==> src/rtl/qam_pkg.sv <==
// Shared types for the QAM symbol scheduler.
// Mode codes, FSM states, buffer geometry and the k lookup.
package qam_pkg;

  localparam int BUF_W  = 64;
  localparam int FILL_W = 7;
  localparam int SYM_W  = 12;

  typedef enum logic [2:0] {
    M_BPSK = 3'd0,
    M_QPSK = 3'd1,
    M_16   = 3'd2,
    M_64   = 3'd3,
    M_256  = 3'd4,
    M_1024 = 3'd5,
    M_4096 = 3'd6,
    M_RSVD = 3'd7
  } mod_e;

  typedef enum logic [1:0] {
    IDLE  = 2'd0,
    RUN   = 2'd1,
    FLUSH = 2'd2
  } st_e;

  function automatic logic [3:0] k_of(input logic [2:0] m);
    logic [3:0] k;
    k = 4'd12;
    unique case (1'b1)
      (m == M_BPSK): k = 4'd1;
      (m == M_QPSK): k = 4'd2;
      (m == M_16):   k = 4'd4;
      (m == M_64):   k = 4'd6;
      (m == M_256):  k = 4'd8;
      (m == M_1024): k = 4'd10;
      default:       k = 4'd12;
    endcase
    return k;
  endfunction

endpackage

==> src/rtl/qam_sym_slice.sv <==
// Takes the top k buffer bits and splits them into
// right-aligned I (upper half) and Q (lower half) fields.
module qam_sym_slice
  import qam_pkg::*;
(
  input  logic [SYM_W-1:0] top,
  input  logic [3:0]       k,
  output logic [5:0]       ibits,
  output logic [5:0]       qbits
);

  logic [SYM_W-1:0] sym;
  logic [SYM_W-1:0] qmask;
  logic [2:0]       half;

  // BPSK: half is 0, so Q is empty and the bit lands in I[0]
  always_comb begin
    sym   = top >> (4'd12 - k);
    half  = k[3:1];
    qmask = ~(12'hfff << half);
    qbits = 6'(sym & qmask);
    ibits = 6'(sym >> half);
  end

endmodule

==> src/rtl/qam_sym_sched.sv <==
// Packs a 32-bit word stream into k-bit QAM symbols
// split into I/Q fields, with flush and mode latching.
module qam_sym_sched
  import qam_pkg::*;
(
  input  logic        dclk,
  input  logic        rst,
  input  logic        en,
  input  logic [2:0]  modtyp,
  input  logic [31:0] s_data,
  input  logic        s_valid,
  output logic        s_ready,
  input  logic        flush,
  output logic [5:0]  m_ibits,
  output logic [5:0]  m_qbits,
  output logic        m_valid,
  input  logic        m_ready,
  output logic [1:0]  state_o,
  output logic        cfg_err
);

  st_e               state, state_n;
  logic [BUF_W-1:0]  sbuf, sbuf_n;
  logic [BUF_W-1:0]  word_al;
  logic [FILL_W-1:0] fill, fill_n;
  logic [FILL_W-1:0] kf;
  logic [2:0]        mod_q;
  logic [3:0]        k;
  logic              pend, pend_n;
  logic              acc, free, take, pad;
  logic [5:0]        sl_i, sl_q;

  assign k    = k_of(mod_q);
  assign kf   = {3'b000, k};
  assign free = !m_valid || m_ready;

  assign s_ready = !rst && en && (fill <= 7'd32)
                && (state != FLUSH)
                && !(state == IDLE && modtyp == M_RSVD);

  assign acc  = s_valid && s_ready;
  assign take = en && free && (fill >= kf);
  // FLUSH is only entered with fill < k, so take and pad never overlap
  assign pad  = en && free && (state == FLUSH) && (fill != '0);

  assign word_al = {s_data, 32'b0} >> (take ? fill - kf : fill);
  assign state_o = state;

  qam_sym_slice u_slice (
    .top   (sbuf[BUF_W-1 -: SYM_W]),
    .k     (k),
    .ibits (sl_i),
    .qbits (sl_q)
  );

  always_comb begin
    state_n = state;
    pend_n  = pend;
    sbuf_n  = sbuf;
    fill_n  = fill;
    if (take) begin
      sbuf_n = sbuf << k;
      fill_n = fill - kf;
    end
    if (pad) begin
      sbuf_n = '0;
      fill_n = '0;
    end
    if (acc) begin
      sbuf_n = sbuf_n | word_al;
      fill_n = fill_n + 7'd32;
    end
    if (en) begin
      case (state)
        IDLE: if (acc) state_n = RUN;
        RUN: begin
          if (flush || pend) begin
            if (fill == '0) begin
              pend_n = 1'b0;
            end else if (fill < kf && !acc) begin
              state_n = FLUSH;
              pend_n  = 1'b0;
            end else begin
              pend_n = 1'b1;
            end
          end
          if (fill == '0 && !m_valid && !acc) state_n = IDLE;
        end
        FLUSH: begin
          if (fill == '0 && m_valid && m_ready) state_n = IDLE;
        end
        default: state_n = IDLE;
      endcase
    end
  end

  always_ff @(posedge dclk or posedge rst) begin
    if (rst) state <= IDLE;
    else if (en) state <= state_n;
  end

  always_ff @(posedge dclk or posedge rst) begin
    if (rst) begin
      sbuf    <= '0;
      fill    <= '0;
      pend    <= 1'b0;
      mod_q   <= 3'd0;
      cfg_err <= 1'b0;
      m_valid <= 1'b0;
      m_ibits <= '0;
      m_qbits <= '0;
    end else if (en) begin
      sbuf <= sbuf_n;
      fill <= fill_n;
      pend <= pend_n;
      if (state == IDLE) begin
        if (modtyp == M_RSVD) cfg_err <= 1'b1;
        else mod_q <= modtyp;
      end
      if (take || pad) begin
        m_valid <= 1'b1;
        m_ibits <= sl_i;
        m_qbits <= sl_q;
      end else if (m_ready) begin
        m_valid <= 1'b0;
      end
    end
  end

endmodule
==> config.mk <==
export PLATFORM = ihp-sg13g2
export DESIGN_NAME = qam_sym_sched
export DESIGN_NICKNAME = d
export VERILOG_FILES = /design/src/rtl/qam_pkg.sv /design/src/rtl/qam_sym_slice.sv /design/src/rtl/qam_sym_sched.sv
export SDC_FILE = /design/constraint.sdc
export NUM_CORES = 1
export LEC_CHECK = 0
export ABC_AREA = 1
export BUFFER_PORTS_ARGS = -buffer_cell sg13g2_buf_2
export CAP_MARGIN = 10
export CORE_ASPECT_RATIO = 0.8
export CORE_MARGIN = 35
export CORE_UTILIZATION = 47
export DETAILED_ROUTE_END_ITERATION = 12
export PLACE_DENSITY = 0.62
export SLEW_MARGIN = 10
export SYNTH_ARGS = -nofsm -noshare
export SYNTH_HDL_FRONTEND = slang
export SYNTH_SLANG_ARGS = --single-unit
export TNS_END_PERCENT = 20
==> constraint.sdc <==
create_clock -name dclk -period 4.3 [get_ports dclk]
set_input_delay 0.645 -clock dclk [delete_from_list [all_inputs] [get_ports dclk]]
set_output_delay 0.645 -clock dclk [all_outputs]
set_load 0.02 [all_outputs]
### After elaboration in Yosys (flattened, before gate mapping)

Index checks and enable logic that the tools add are counted.

* register bits after elaboration: 91
* bits of input ports: 41
* logic and storage cells: 89

* add/sub/neg operators: 3
* order comparisons: 3
* equal/unequal tests: 14
* shift operators: 5
* multiplexer cells: 18
* bitwise gates (word level): 4
* reduce and logical (&&, ||, !) cells: 33

Operators by type and width (count)
* $mux W64: 3
* $or A64 B64 Y64: 1
* $shl A64 B4 Y64: 1
* $shr A64 B7 Y64: 1
* $pmux W4 S6: 1
* $mux W7: 3
* $logic_and A1 B1 Y1: 15
* $mux W2: 6
* $shl A12 B3 Y6 const A: 1
* $shr A12 B3 Y6: 1
* $shr A12 B4 Y12: 1
* $eq A3 B3 Y1 const B: 3
* $ne A3 B3 Y1 const B: 3
* $reduce_and A3 Y1: 3
* $add A7 B6 Y7 const B: 1
* $ge A7 B4 Y1: 1
* $le A7 B6 Y1 const B: 1
* $logic_not A7 Y1: 1
* $lt A7 B4 Y1: 1
* $reduce_bool A7 Y1: 1
* $sub A7 B4 Y7: 1
* $and A6 B6 Y6: 1
* $eq A3 B2 Y1 const B: 2
* $not A6 Y6: 1
* other kinds (16): 26

### Depth between registers and ports, before layout

Gate-level depths: netlist of the first run.

* word-level depth: 13
* gate-level depth with buffers: 26

### Modules after synthesis

From an unflattened synthesis of the first run, not the netlist that was laid out.

* cells, all modules: 1664
* area, all modules: 18177.0 um^2

Modules (own cells, without submodules)
* qam_sym_sched: instances 1, cells each 1491, area each 16683.9 um^2, sequential area each 4458.0 um^2
* qam_sym_slice: instances 1, cells each 173, area each 1493.2 um^2, sequential area each 0.0 um^2

### Worst setup path before layout of the first run

Ideal clock, no wire load.

* path type: input-to-reg
* start point: input en
* end point: register sbuf[3]
* setup time: 0.119 ns
* arrival: 1.975 ns
* slack: 2.206 ns
* cell stages on the path: 14
* cells stage by stage: inv_1 -> nor4_1 -> nand2b_1 -> a21oi_1 -> nand2_1 -> nor2_2 -> buf_8 -> inv_2 -> nor2_2 -> inv_2 -> buf_4 -> nor3_1 -> a221oi_1 -> nand2_1

* longest elaborated chain between the ends: 6

RTL lines
* from (decl): line qam_sym_sched.sv:8 `input logic en,`
* $logic_and A1 B1 Y1 (2 in series): line qam_sym_sched.sv:37 `assign s_ready = !rst && en && (fill <= 7'd32)`
* $logic_and A1 B1 Y1: line qam_sym_sched.sv:38 `&& (state != FLUSH)`
* $logic_and A1 B1 Y1: line qam_sym_sched.sv:39 `&& !(state == IDLE && modtyp == M_RSVD);`
* named net s_ready: line qam_sym_sched.sv:12 `output logic s_ready,`
* $logic_and A1 B1 Y1: line qam_sym_sched.sv:41 `assign acc = s_valid && s_ready;`
* $mux W64: line qam_sym_sched.sv:69 `if (acc) begin`
* to (signal assigned): line qam_sym_sched.sv:113 `sbuf <= sbuf_n;`
* to (decl): line qam_sym_sched.sv:23 `logic [BUF_W-1:0] sbuf, sbuf_n;`

The timed path passes the listed nets, and every way through them passes these cells.
A chain may end at the register's enable or synchronous reset.

### Worst setup path in the final report of the first run

* start point: register mod_q[2]
* end point: register sbuf[5]

* longest elaborated chain between the ends: 8

RTL lines
* from (decl): line qam_sym_sched.sv:27 `logic [2:0] mod_q;`
* from (signal assigned): line qam_sym_sched.sv:118 `else mod_q <= modtyp;`
* $eq A3 B3 Y1 (tied with other cells): line qam_pkg.sv:35 `(m == M_1024): k = 4'd10;`
* $pmux W4 S6 (*): line qam_pkg.sv:29 `unique case (1'b1)`
* $ge A7 B4 Y1: line qam_sym_sched.sv:42 `assign take = en && free && (fill >= kf);`
* $logic_and A1 B1 Y1: line qam_sym_sched.sv:42
* $mux W7 / $mux W64 (equally long branches): line qam_sym_sched.sv:46, qam_sym_sched.sv:61
* $shr A64 B7 Y64 / $mux W64 (equally long branches): line qam_sym_sched.sv:46, qam_sym_sched.sv:65
* $or A64 B64 Y64: line qam_sym_sched.sv:70 `sbuf_n = sbuf_n | word_al;`
* $mux W64 (*): line qam_sym_sched.sv:69

Every way passes the cells marked *; elsewhere a longest branch is shown, timed or not.

==> results_dict.tcl, run 1 <==
set metrics [dict create \
    max_slew_margin 0.797 \
    synth_common_cells "nand2_1, nand3_1, o21ai_1" \
    netlist_top_cells_area "dfrbpq_1, nand2_1, nand3_1" \
    hold_class "flip-flop to flip-flop" \
    tns_ns 0 \
    ys_seq_area_frac 0.253 \
    dp_hpwl_um 43500 \
    reg2reg_depth 22 \
    cts_sinks 91 \
    r2r-start "mod_q[2]" \
    clk_pin_slew_ns 0.03 \
    slew_violations 0 \
    synth_cells 1622 \
    fp.dieW_um 286 \
    rsz0062_at_grt "false" \
    cts_tree "done" \
    dp.cells 1732 \
    crit_chain "buf_1 -> nor2_2 -> inv_1 -> nor2_1 -> nand3_1 -> nand2_1 -> nand2_2 -> buf_1 -> buf_1 -> buf_1 -> buf_1 -> nand2_1 -> nand2_1 -> nand2_1 -> nand2b_1 -> nand2_1 -> nand2_1 -> inv_1 -> nand2_1 -> nand3_1 -> nand3_1 -> nand2_1" \
    viasPerCell 6.57 \
    status "complete, but fails checks" \
    n_antenna_cell 0 \
    grt_overflow 0 \
    period_share 0.721 \
    yosys.area.top_type "dfrbpq_1" \
    numPortBuffers 57 \
    final_cells 1754 \
    hold_end "cfg_err" \
    fmax_mhz 323 \
    io_pins 58 \
    hold_violations 0 \
    h-tree-depth 4 \
    synth.most_common_cell "nand2_1" \
    synth_area_per_cell_um2 10.9 \
    r2r_end "sbuf[5]" \
    taps 0 \
    synth_ff_type "dfrbpq_1" \
    grt_pass1_wl_um 77800 \
    crit_path_start_kind "flip-flop" \
    first_iter_violations 710 \
    grt_start_max_net_pins 17 \
    syn_area_um2 17600 \
    slowest_stage "nor2_1" \
    worstMarginPinSlew_ns 0.509 \
    drv_fanout 1 \
    clockBufferDepth 2 \
    reg2reg_slack_ns 1.20 \
    timing.critical_path.mode_cell "nand2_1" \
    initial_core_util 0.479 \
    ys_types 32 \
    post_cts_resized 0 \
    synth_seq_cells 91 \
    firstDrtPassIters 5 \
    layout-drive-gt1-share 0.0570 \
    dieArea_um2 69600 \
    wl_um 51700 \
    violations "fanout limit" \
    hp-start "cfg_err" \
    wl_per_cell_um 29.5 \
    cp_data_arrival_time_ns 3.27 \
    finalSetupViolCount 0 \
    cts_buffers 17 \
    placementRows 45 \
    ys_warn_count 1 \
    fillers 2363 \
    root_buffer "buf_8" \
    postCtsSetupRepairBufs 0 \
    slowest_delay_ns 0.33 \
    cap_viol_max_count 0 \
    final_core_util 0.519 \
    nets 1792 \
    synth_nets 1663 \
    ant_nets 0 \
    cp.required_ns 4.48 \
    drc_errors 0 \
    place_congestion 0.579 \
    worstPathMaxFanout 8 \
    cp-end-kind "flip-flop" \
    clock_latency_ns 0.30 \
    coreArea_um2 36700 \
    track_usage 0.0968 \
    syn_to_final_growth_pct 8.35 \
    holdPathStages 1 \
    netlist.area_leader.share 0.253 \
    via_count 11500 \
    criticalPathCategory "flip-flop to flip-flop" \
    period_needed_ns 3.10 \
    hold_buffers 0 \
    antenna_found_initial 0 \
    die_h_um 243 \
    grt_pass1_vias 11400 \
    skew_ns 0.00517 \
]
## how the worst max path moves through the flow
stage / slack, ns / end / cells past startpoint / startpoint
after CTS: 1.28 / sbuf[5] / 22 / mod_q[2]
after global routing: 0.92 / sbuf[5] / 22 / mod_q[2]
after floorplan: 1.88 / cfg_err / 1 / rst
final: 1.20 / sbuf[5] / 22 / mod_q[2]
after detailed placement: 1.29 / sbuf[34] / 20 / mod_q[2]
after global placement: 1.41 / sbuf[5] / 24 / mod_q[2]
## logic make-up after synthesis
family	count (synthesis)	synth area share
DFF	91	0.253
buffers and inverters	283	0.113
AOI/OAI and AO/OA	395	0.216
and+or+nand+nor	809	0.374
xor gates and xnor gates	6	0.00495
muxes	38	0.0392
## layer usage
metal   share of wire  wire (um)  GRT usage  vias to the layer above
Metal1              -          -          -                     5716
Metal2           0.42      21900      0.202                     5306
Metal3           0.51      26300      0.181                      453
Metal4          0.053       2720    0.00228                       49
Metal5          0.015        761    0.00332                        -
## flip-flops by register name, indices dropped and copies added (netlist names)
signal,count
mod_q,3
m_valid,1
m_qbits,6
pend,1
cfg_err,1
fill,7
sbuf,64
m_ibits,6
state_o,2
## placed cells by master, fill, tap and decap left out
cell type  netlist  final
nand2b_1        67     67
nor2b_1          8      8
and3_1           2      2
nand2_1        313    313
inv_4            2      2
nand3_1        193    193
nand2_2          8      8
a21oi_1        143    143
nand3b_1        10     10
buf_1           78    169
or2_1            5      5
a21oi_2          2      2
nand4_1          7      7
inv_2            6      6
a221oi_1        10     10
nor2_1         156    156
xor2_1           1      1
and2_1           6      6
dfrbpq_1        91     91
a21o_1          19     19
nor2b_2          3      3
buf_16           0     16
nor3_1          23     23
buf_8            7      1
o21ai_1        176    176
mux2_1          38     38
a22oi_1         45     45
buf_2           24     57
nor4_1           3      3
xnor2_1          5      5
inv_1          159    164
nor2_2           5      5
## cell type report
class	instances	area [um^2]	share of cell area
flip-flops and latches	91	4460	0.234
clock inverters	5	27.2	0.00143
clock buffers	17	749	0.0393
repair buffers	226	1740	0.0914
inverters	167	931	0.0488
multi-input cells	1248	11200	0.585
## critical path, delay by kind of cell, from the launching register on
family | cells | cell delay, ns
AND/OR/NAND/NOR | 15 | 1.75
buffers and inverters | 7 | 1.03
flip-flops | 1 | 0.22
## per-stage QoR
step / hold WS, ns / setup WS, ns / cell area [um^2]
after global placement: 0.271 / 1.41 / 18300
after floorplan: 0.278 / 1.88 / 17600
after CTS: 0.286 / 1.28 / 19100
final: 0.284 / 1.20 / 19100
after detailed placement: 0.278 / 1.29 / 18300
after global routing: 0.293 / 0.917 / 19100
Power of run 1 is not shown: default switching activity piles up to over one toggle a cycle in this logic, so the estimate is an artifact.
==> run 2, diff against run 1 <==
- clock period: 4.3 -> 2.97 ns (I/O delays scaled with it)
==> run 2 against run 1 <==
- critical path type unchanged
- critical endpoint is now sbuf[1]
- clock skew up 0.0054 ns
- via count up 0.42%
- the run still ends with fanout limit unresolved
- clock-buffer cell count unchanged
- sequential cell count unchanged
- register-to-register slack worse by 0.95 ns
- routed wire length down 2.0%
- setup slack worse by 0.95 ns
- sequential share of layout area down 0.20 points
==> results_dict.tcl, run 2 (synthesis results as in run 1) <==
set metrics [dict create \
    cp_data_arrival_time_ns 2.89 \
    viasPerCell 6.53 \
    grt_start_max_net_pins 17 \
    status "complete, but fails checks" \
    period_needed_ns 2.72 \
    grt_pass1_vias 11600 \
    cts_sinks 91 \
    violations "fanout limit" \
    ant_nets 0 \
    clock_latency_ns 0.30 \
    nets 1811 \
    regMostFlops "sbuf" \
    firstDrtPassIters 5 \
    antenna_found_initial 0 \
    hold_buffers 0 \
    grt_pass1_wl_um 76800 \
    cpLargestDelayFamily "simple AND/OR/NAND/NOR gates" \
    syn_to_final_growth_pct 9.27 \
    holdPathStages 1 \
    io_pins 58 \
    mostFrequentLayoutCells "nand2_1, nand3_1, buf_1, o21ai_1, inv_1" \
    dieArea_um2 69600 \
    reg2reg_slack_ns 0.25 \
    die_h_um 243 \
    skew_ns 0.0106 \
    critPathLaunch "mod_q[1]" \
    timing.critical_path.mode_cell "nand2_1" \
    cts_tree "done" \
    rsz0062_at_grt "false" \
    worstMarginPinSlew_ns 0.403 \
    r2r-start "mod_q[1]" \
    hold_end "cfg_err" \
    reg2reg_depth 24 \
    wl_um 50700 \
    criticalPathCategory "flip-flop to flip-flop" \
    root_buffer "buf_8" \
    reg_top3 "sbuf: 64 flops, fill: 7 flops" \
    initial_core_util 0.479 \
    first_iter_violations 728 \
    period_share 0.915 \
    track_usage 0.0954 \
    finalSetupViolCount 0 \
    hold_class "flip-flop to flip-flop" \
    n_antenna_cell 0 \
    hp-start "cfg_err" \
    path_buf_inv 5 \
    numPortBuffers 57 \
    place_congestion 0.572 \
    r2r_end "sbuf[1]" \
    hold_violations 0 \
    h-tree-depth 4 \
    cap_viol_max_count 0 \
    placementRows 45 \
    coreArea_um2 36700 \
    crit_chain "nor2_2 -> nand3_1 -> a21oi_2 -> nor2b_2 -> nor2b_2 -> nand2_1 -> nand2_2 -> nand2_2 -> nand2_2 -> inv_2 -> nand2_2 -> buf_2 -> buf_1 -> buf_1 -> nand3_1 -> a21oi_1 -> or2_1 -> nand2_1 -> nand2_1 -> inv_1 -> nand2_1 -> nand3_1 -> nand3_1 -> nand2_1" \
    cts_buffers 17 \
    largest_register_ff_count 64 \
    dp_hpwl_um 43100 \
    tns_ns 0 \
    crit_path_start_kind "flip-flop" \
    placed_area_um2 18400 \
    cp-end-kind "flip-flop" \
    drv_fanout 1 \
    slew_violations 0 \
    clockBufferDepth 2 \
    slowest_delay_ns 0.24 \
    layout-drive-gt1-share 0.0615 \
    worst_hold_slack_ns 0.286 \
    taps 0 \
    final_common_cell "nand2_1" \
    wl_per_cell_um 28.6 \
    clk_pin_slew_ns 0.03 \
    worstPathMaxFanout 8 \
    max_slew_margin 0.839 \
    fp.dieW_um 286 \
    via_count 11600 \
    fmax_mhz 368 \
    drc_errors 0 \
    fin_area_um2 19200 \
    cp.required_ns 3.15 \
    grt_overflow 0 \
    slowest_stage "dfrbpq_1" \
]
-- run 2: cell count changes in the layout (fill, tap and decap cells not counted), sizes merged --
cell / change
buf: +19
-- run 2: worst register-to-register path: stages (launching register included) --
cell,delay [ns]
dfrbpq_1,0.24
nor2_2,0.12
nand3_1,0.16
a21oi_2,0.12
nor2b_2,0.05
nor2b_2,0.06
nand2_1,0.07
nand2_2,0.05
nand2_2,0.07
nand2_2,0.07
inv_2,0.05
nand2_2,0.07
buf_2,0.13
buf_1,0.17
buf_1,0.19
nand3_1,0.14
a21oi_1,0.14
or2_1,0.12
nand2_1,0.08
nand2_1,0.06
inv_1,0.05
nand2_1,0.08
nand3_1,0.13
nand3_1,0.12
nand2_1,0.08
-- run 2: how the worst max path moves through the flow --
stage	endpoint	cells after the start	slack [ns]
after floorplan	cfg_err	1	0.75
after global placement	sbuf[33]	20	0.39
after detailed placement	sbuf[40]	21	0.29
after CTS	sbuf[40]	21	0.27
after global routing	sbuf[17]	24	0.03
final	sbuf[1]	24	0.25
-- run 2: metal layers --
metal	wire length [um]	global-route usage	vias up
Metal3	26100	0.179	413
Metal4	2290	0.00148	27
Metal2	21800	0.198	5386
Metal5	567	0.00317	-
Metal1	-	-	5746
-- run 2: cell type report --
class | instances | area (um^2)
repair buffers | 245 | 1900
flip-flops and latches | 91 | 4460
multi-input cells | 1248 | 11200
clock inverters | 5 | 27.2
fillers | 2362 | 17500
clock buffers | 17 | 749
inverters | 167 | 931
-- run 2: per-stage QoR --
| stage | worst slack, ns | cells | util |
|---|---|---|---|
| floorplan | 0.745 | 1622 | - |
| global placement | 0.394 | 1749 | 0.502 |
| detailed placement | 0.288 | 1749 | 0.502 |
| CTS | 0.273 | 1771 | 0.523 |
| global route | 0.0300 | 1773 | 0.523 |
| finish | 0.253 | 1773 | 0.523 |
-- run 2: what timing repair did --
action | in CTS | in global routing
resized for setup | 0 | 2
setup buffers | 0 | 2
setup endpoints to repair | 0 | 4
Power of run 2 is left out for the same reason.
==> run 3, diff against run 2 <==
- BUFFER_PORTS_ARGS: -buffer_cell sg13g2_buf_2 -> default
- CAP_MARGIN: 10 -> 20
- DONT_BUFFER_PORTS: default -> 1
- PLACE_DENSITY: 0.62 -> 0.6
==> run 3 against run 2 <==
- the run still ends with fanout limit unresolved
- clock-buffer cell count stayed put
- global-route usage hardly changed
- first-iteration DRC count is 16% lower
- utilization is 1.4 points lower
==> results_dict.tcl, run 3 (synthesis results as in run 1) <==
set metrics [dict create \
    status "complete, but fails checks" \
    via_count 11400 \
    placementRows 45 \
    crit_chain "buf_1 -> xnor2_1 -> nor2b_2 -> nor2b_2 -> nand2_1 -> nand2_2 -> nand2_2 -> nand2_2 -> inv_2 -> nand2_2 -> nand2_2 -> buf_1 -> nand2_1 -> o21ai_1 -> nand2_1 -> nand3_1 -> nand3_1 -> nand2_2 -> nand3_1 -> nand2_1 -> nand2_1 -> nand2_1" \
    slew_violations 0 \
    max_slew_margin 0.824 \
    holdPathStages 2 \
    period_share 0.906 \
    criticalPathCategory "flip-flop to flip-flop" \
    r2r_end "sbuf[8]" \
    regMostFlops "sbuf" \
    ant_nets 0 \
    finalSetupViolCount 0 \
    worstMarginPinSlew_ns 0.442 \
    grt_overflow 0 \
    r2r-start "mod_q[1]" \
    cp-end-kind "flip-flop" \
    slowest_stage "nand3_1" \
    skew_ns 0.00438 \
    slowest_delay_ns 0.31 \
    cts_buffers 17 \
    hold_end "mod_q[2]" \
    cts_sinks 91 \
    reg2reg_depth 22 \
    dp.cells 1692 \
    grt_pass1_wl_um 76000 \
    drc_errors 0 \
    antenna_found_initial 0 \
    period_needed_ns 2.69 \
    n_antenna_cell 0 \
    die_h_um 243 \
    taps 0 \
    place_congestion 0.602 \
    final_core_util 0.509 \
    fmax_mhz 372 \
    layout-drive-gt1-share 0.0327 \
    hold_violations 0 \
    grt_start_max_net_pins 17 \
    track_usage 0.0950 \
    syn_to_final_growth_pct 6.25 \
    clk_pin_slew_ns 0.03 \
    grt_pass1_vias 11400 \
    wl_per_cell_um 29.5 \
    drv_fanout 1 \
    crit_path_start_kind "flip-flop" \
    clock_latency_ns 0.30 \
    hp-start "modtyp[2]" \
    final_common_cell "nand2_1" \
    cts_tree "done" \
    fillers 2327 \
    postCtsSetupRepairBufs 0 \
    violations "fanout limit" \
    dr_wl_metal3_um 26100 \
    initial_core_util 0.479 \
    dieArea_um2 69600 \
    clockBufferDepth 2 \
    hold_class "primary input to flip-flop" \
    reg_top3 "sbuf: 64 flops, fill: 7 flops" \
    multi_input_comb_area_um2 11200 \
    tns_ns 0 \
    viasPerCell 6.64 \
    cp.required_ns 3.16 \
    wl_metal4_um 2700 \
    dp_hpwl_um 42800 \
    hold_buffers 0 \
    nets 1752 \
    post_cts_resized 0 \
    seqCellArea_um2 4460 \
    coreArea_um2 36700 \
    first_iter_violations 610 \
    cp_data_arrival_time_ns 2.88 \
    fp.dieW_um 286 \
    io_pins 58 \
    cap_viol_max_count 0 \
    rsz0062_at_grt "false" \
    mostFrequentLayoutCells "nand2_1, nand3_1, o21ai_1, buf_1, inv_1" \
    largest_register_ff_count 64 \
    final_cells 1714 \
    reg2reg_slack_ns 0.28 \
    h-tree-depth 4 \
    numPortBuffers 0 \
    wl_um 50500 \
    worstPathMaxFanout 8 \
    metal2_length_um 21000 \
    root_buffer "buf_8" \
    firstDrtPassIters 5 \
]
## run 3: stage by stage
step	hold WS [ns]	cell area, um^2	worst slack, ns
after global placement	0.297	17900	0.374
after detailed placement	0.298	17900	0.331
after CTS	0.244	18700	0.314
after global routing	0.233	18700	0.0690
after floorplan	0.278	17600	0.745
final	0.267	18700	0.280
## run 3: critical path, delay by kind of cell (launching register included)
kind | cells | cell delay, ns
DFF | 1 | 0.24
buffers and inverters | 3 | 0.39
AOI/OAI and AO/OA | 1 | 0.07
and+or+nand+nor | 17 | 1.74
xor gates and xnor gates | 1 | 0.15
## run 3: worst max path at each step
stage	from	to	cells after the start
6_report	mod_q[1]	sbuf[8]	22
5_1_grt	mod_q[1]	sbuf[37]	25
4_1_cts	mod_q[1]	sbuf[8]	22
3_5_place_dp	mod_q[1]	sbuf[8]	22
3_3_place_gp	mod_q[1]	sbuf[8]	22
2_1_floorplan	rst	cfg_err	1
## run 3: area by class of cell
type,count,area share
multi-input cells,1248,0.597
clock buffers,17,0.0401
inverters,167,0.0498
flip-flops and latches,91,0.238
clock inverters,5,0.00146
repair buffers,186,0.0735
## run 3: metal layers
metal   global-route usage  share of wire
Metal4            0.000123          0.054
Metal2               0.196           0.42
Metal3               0.181           0.52
Metal5             0.00302          0.014
Power of run 3 is left out for the same reason.
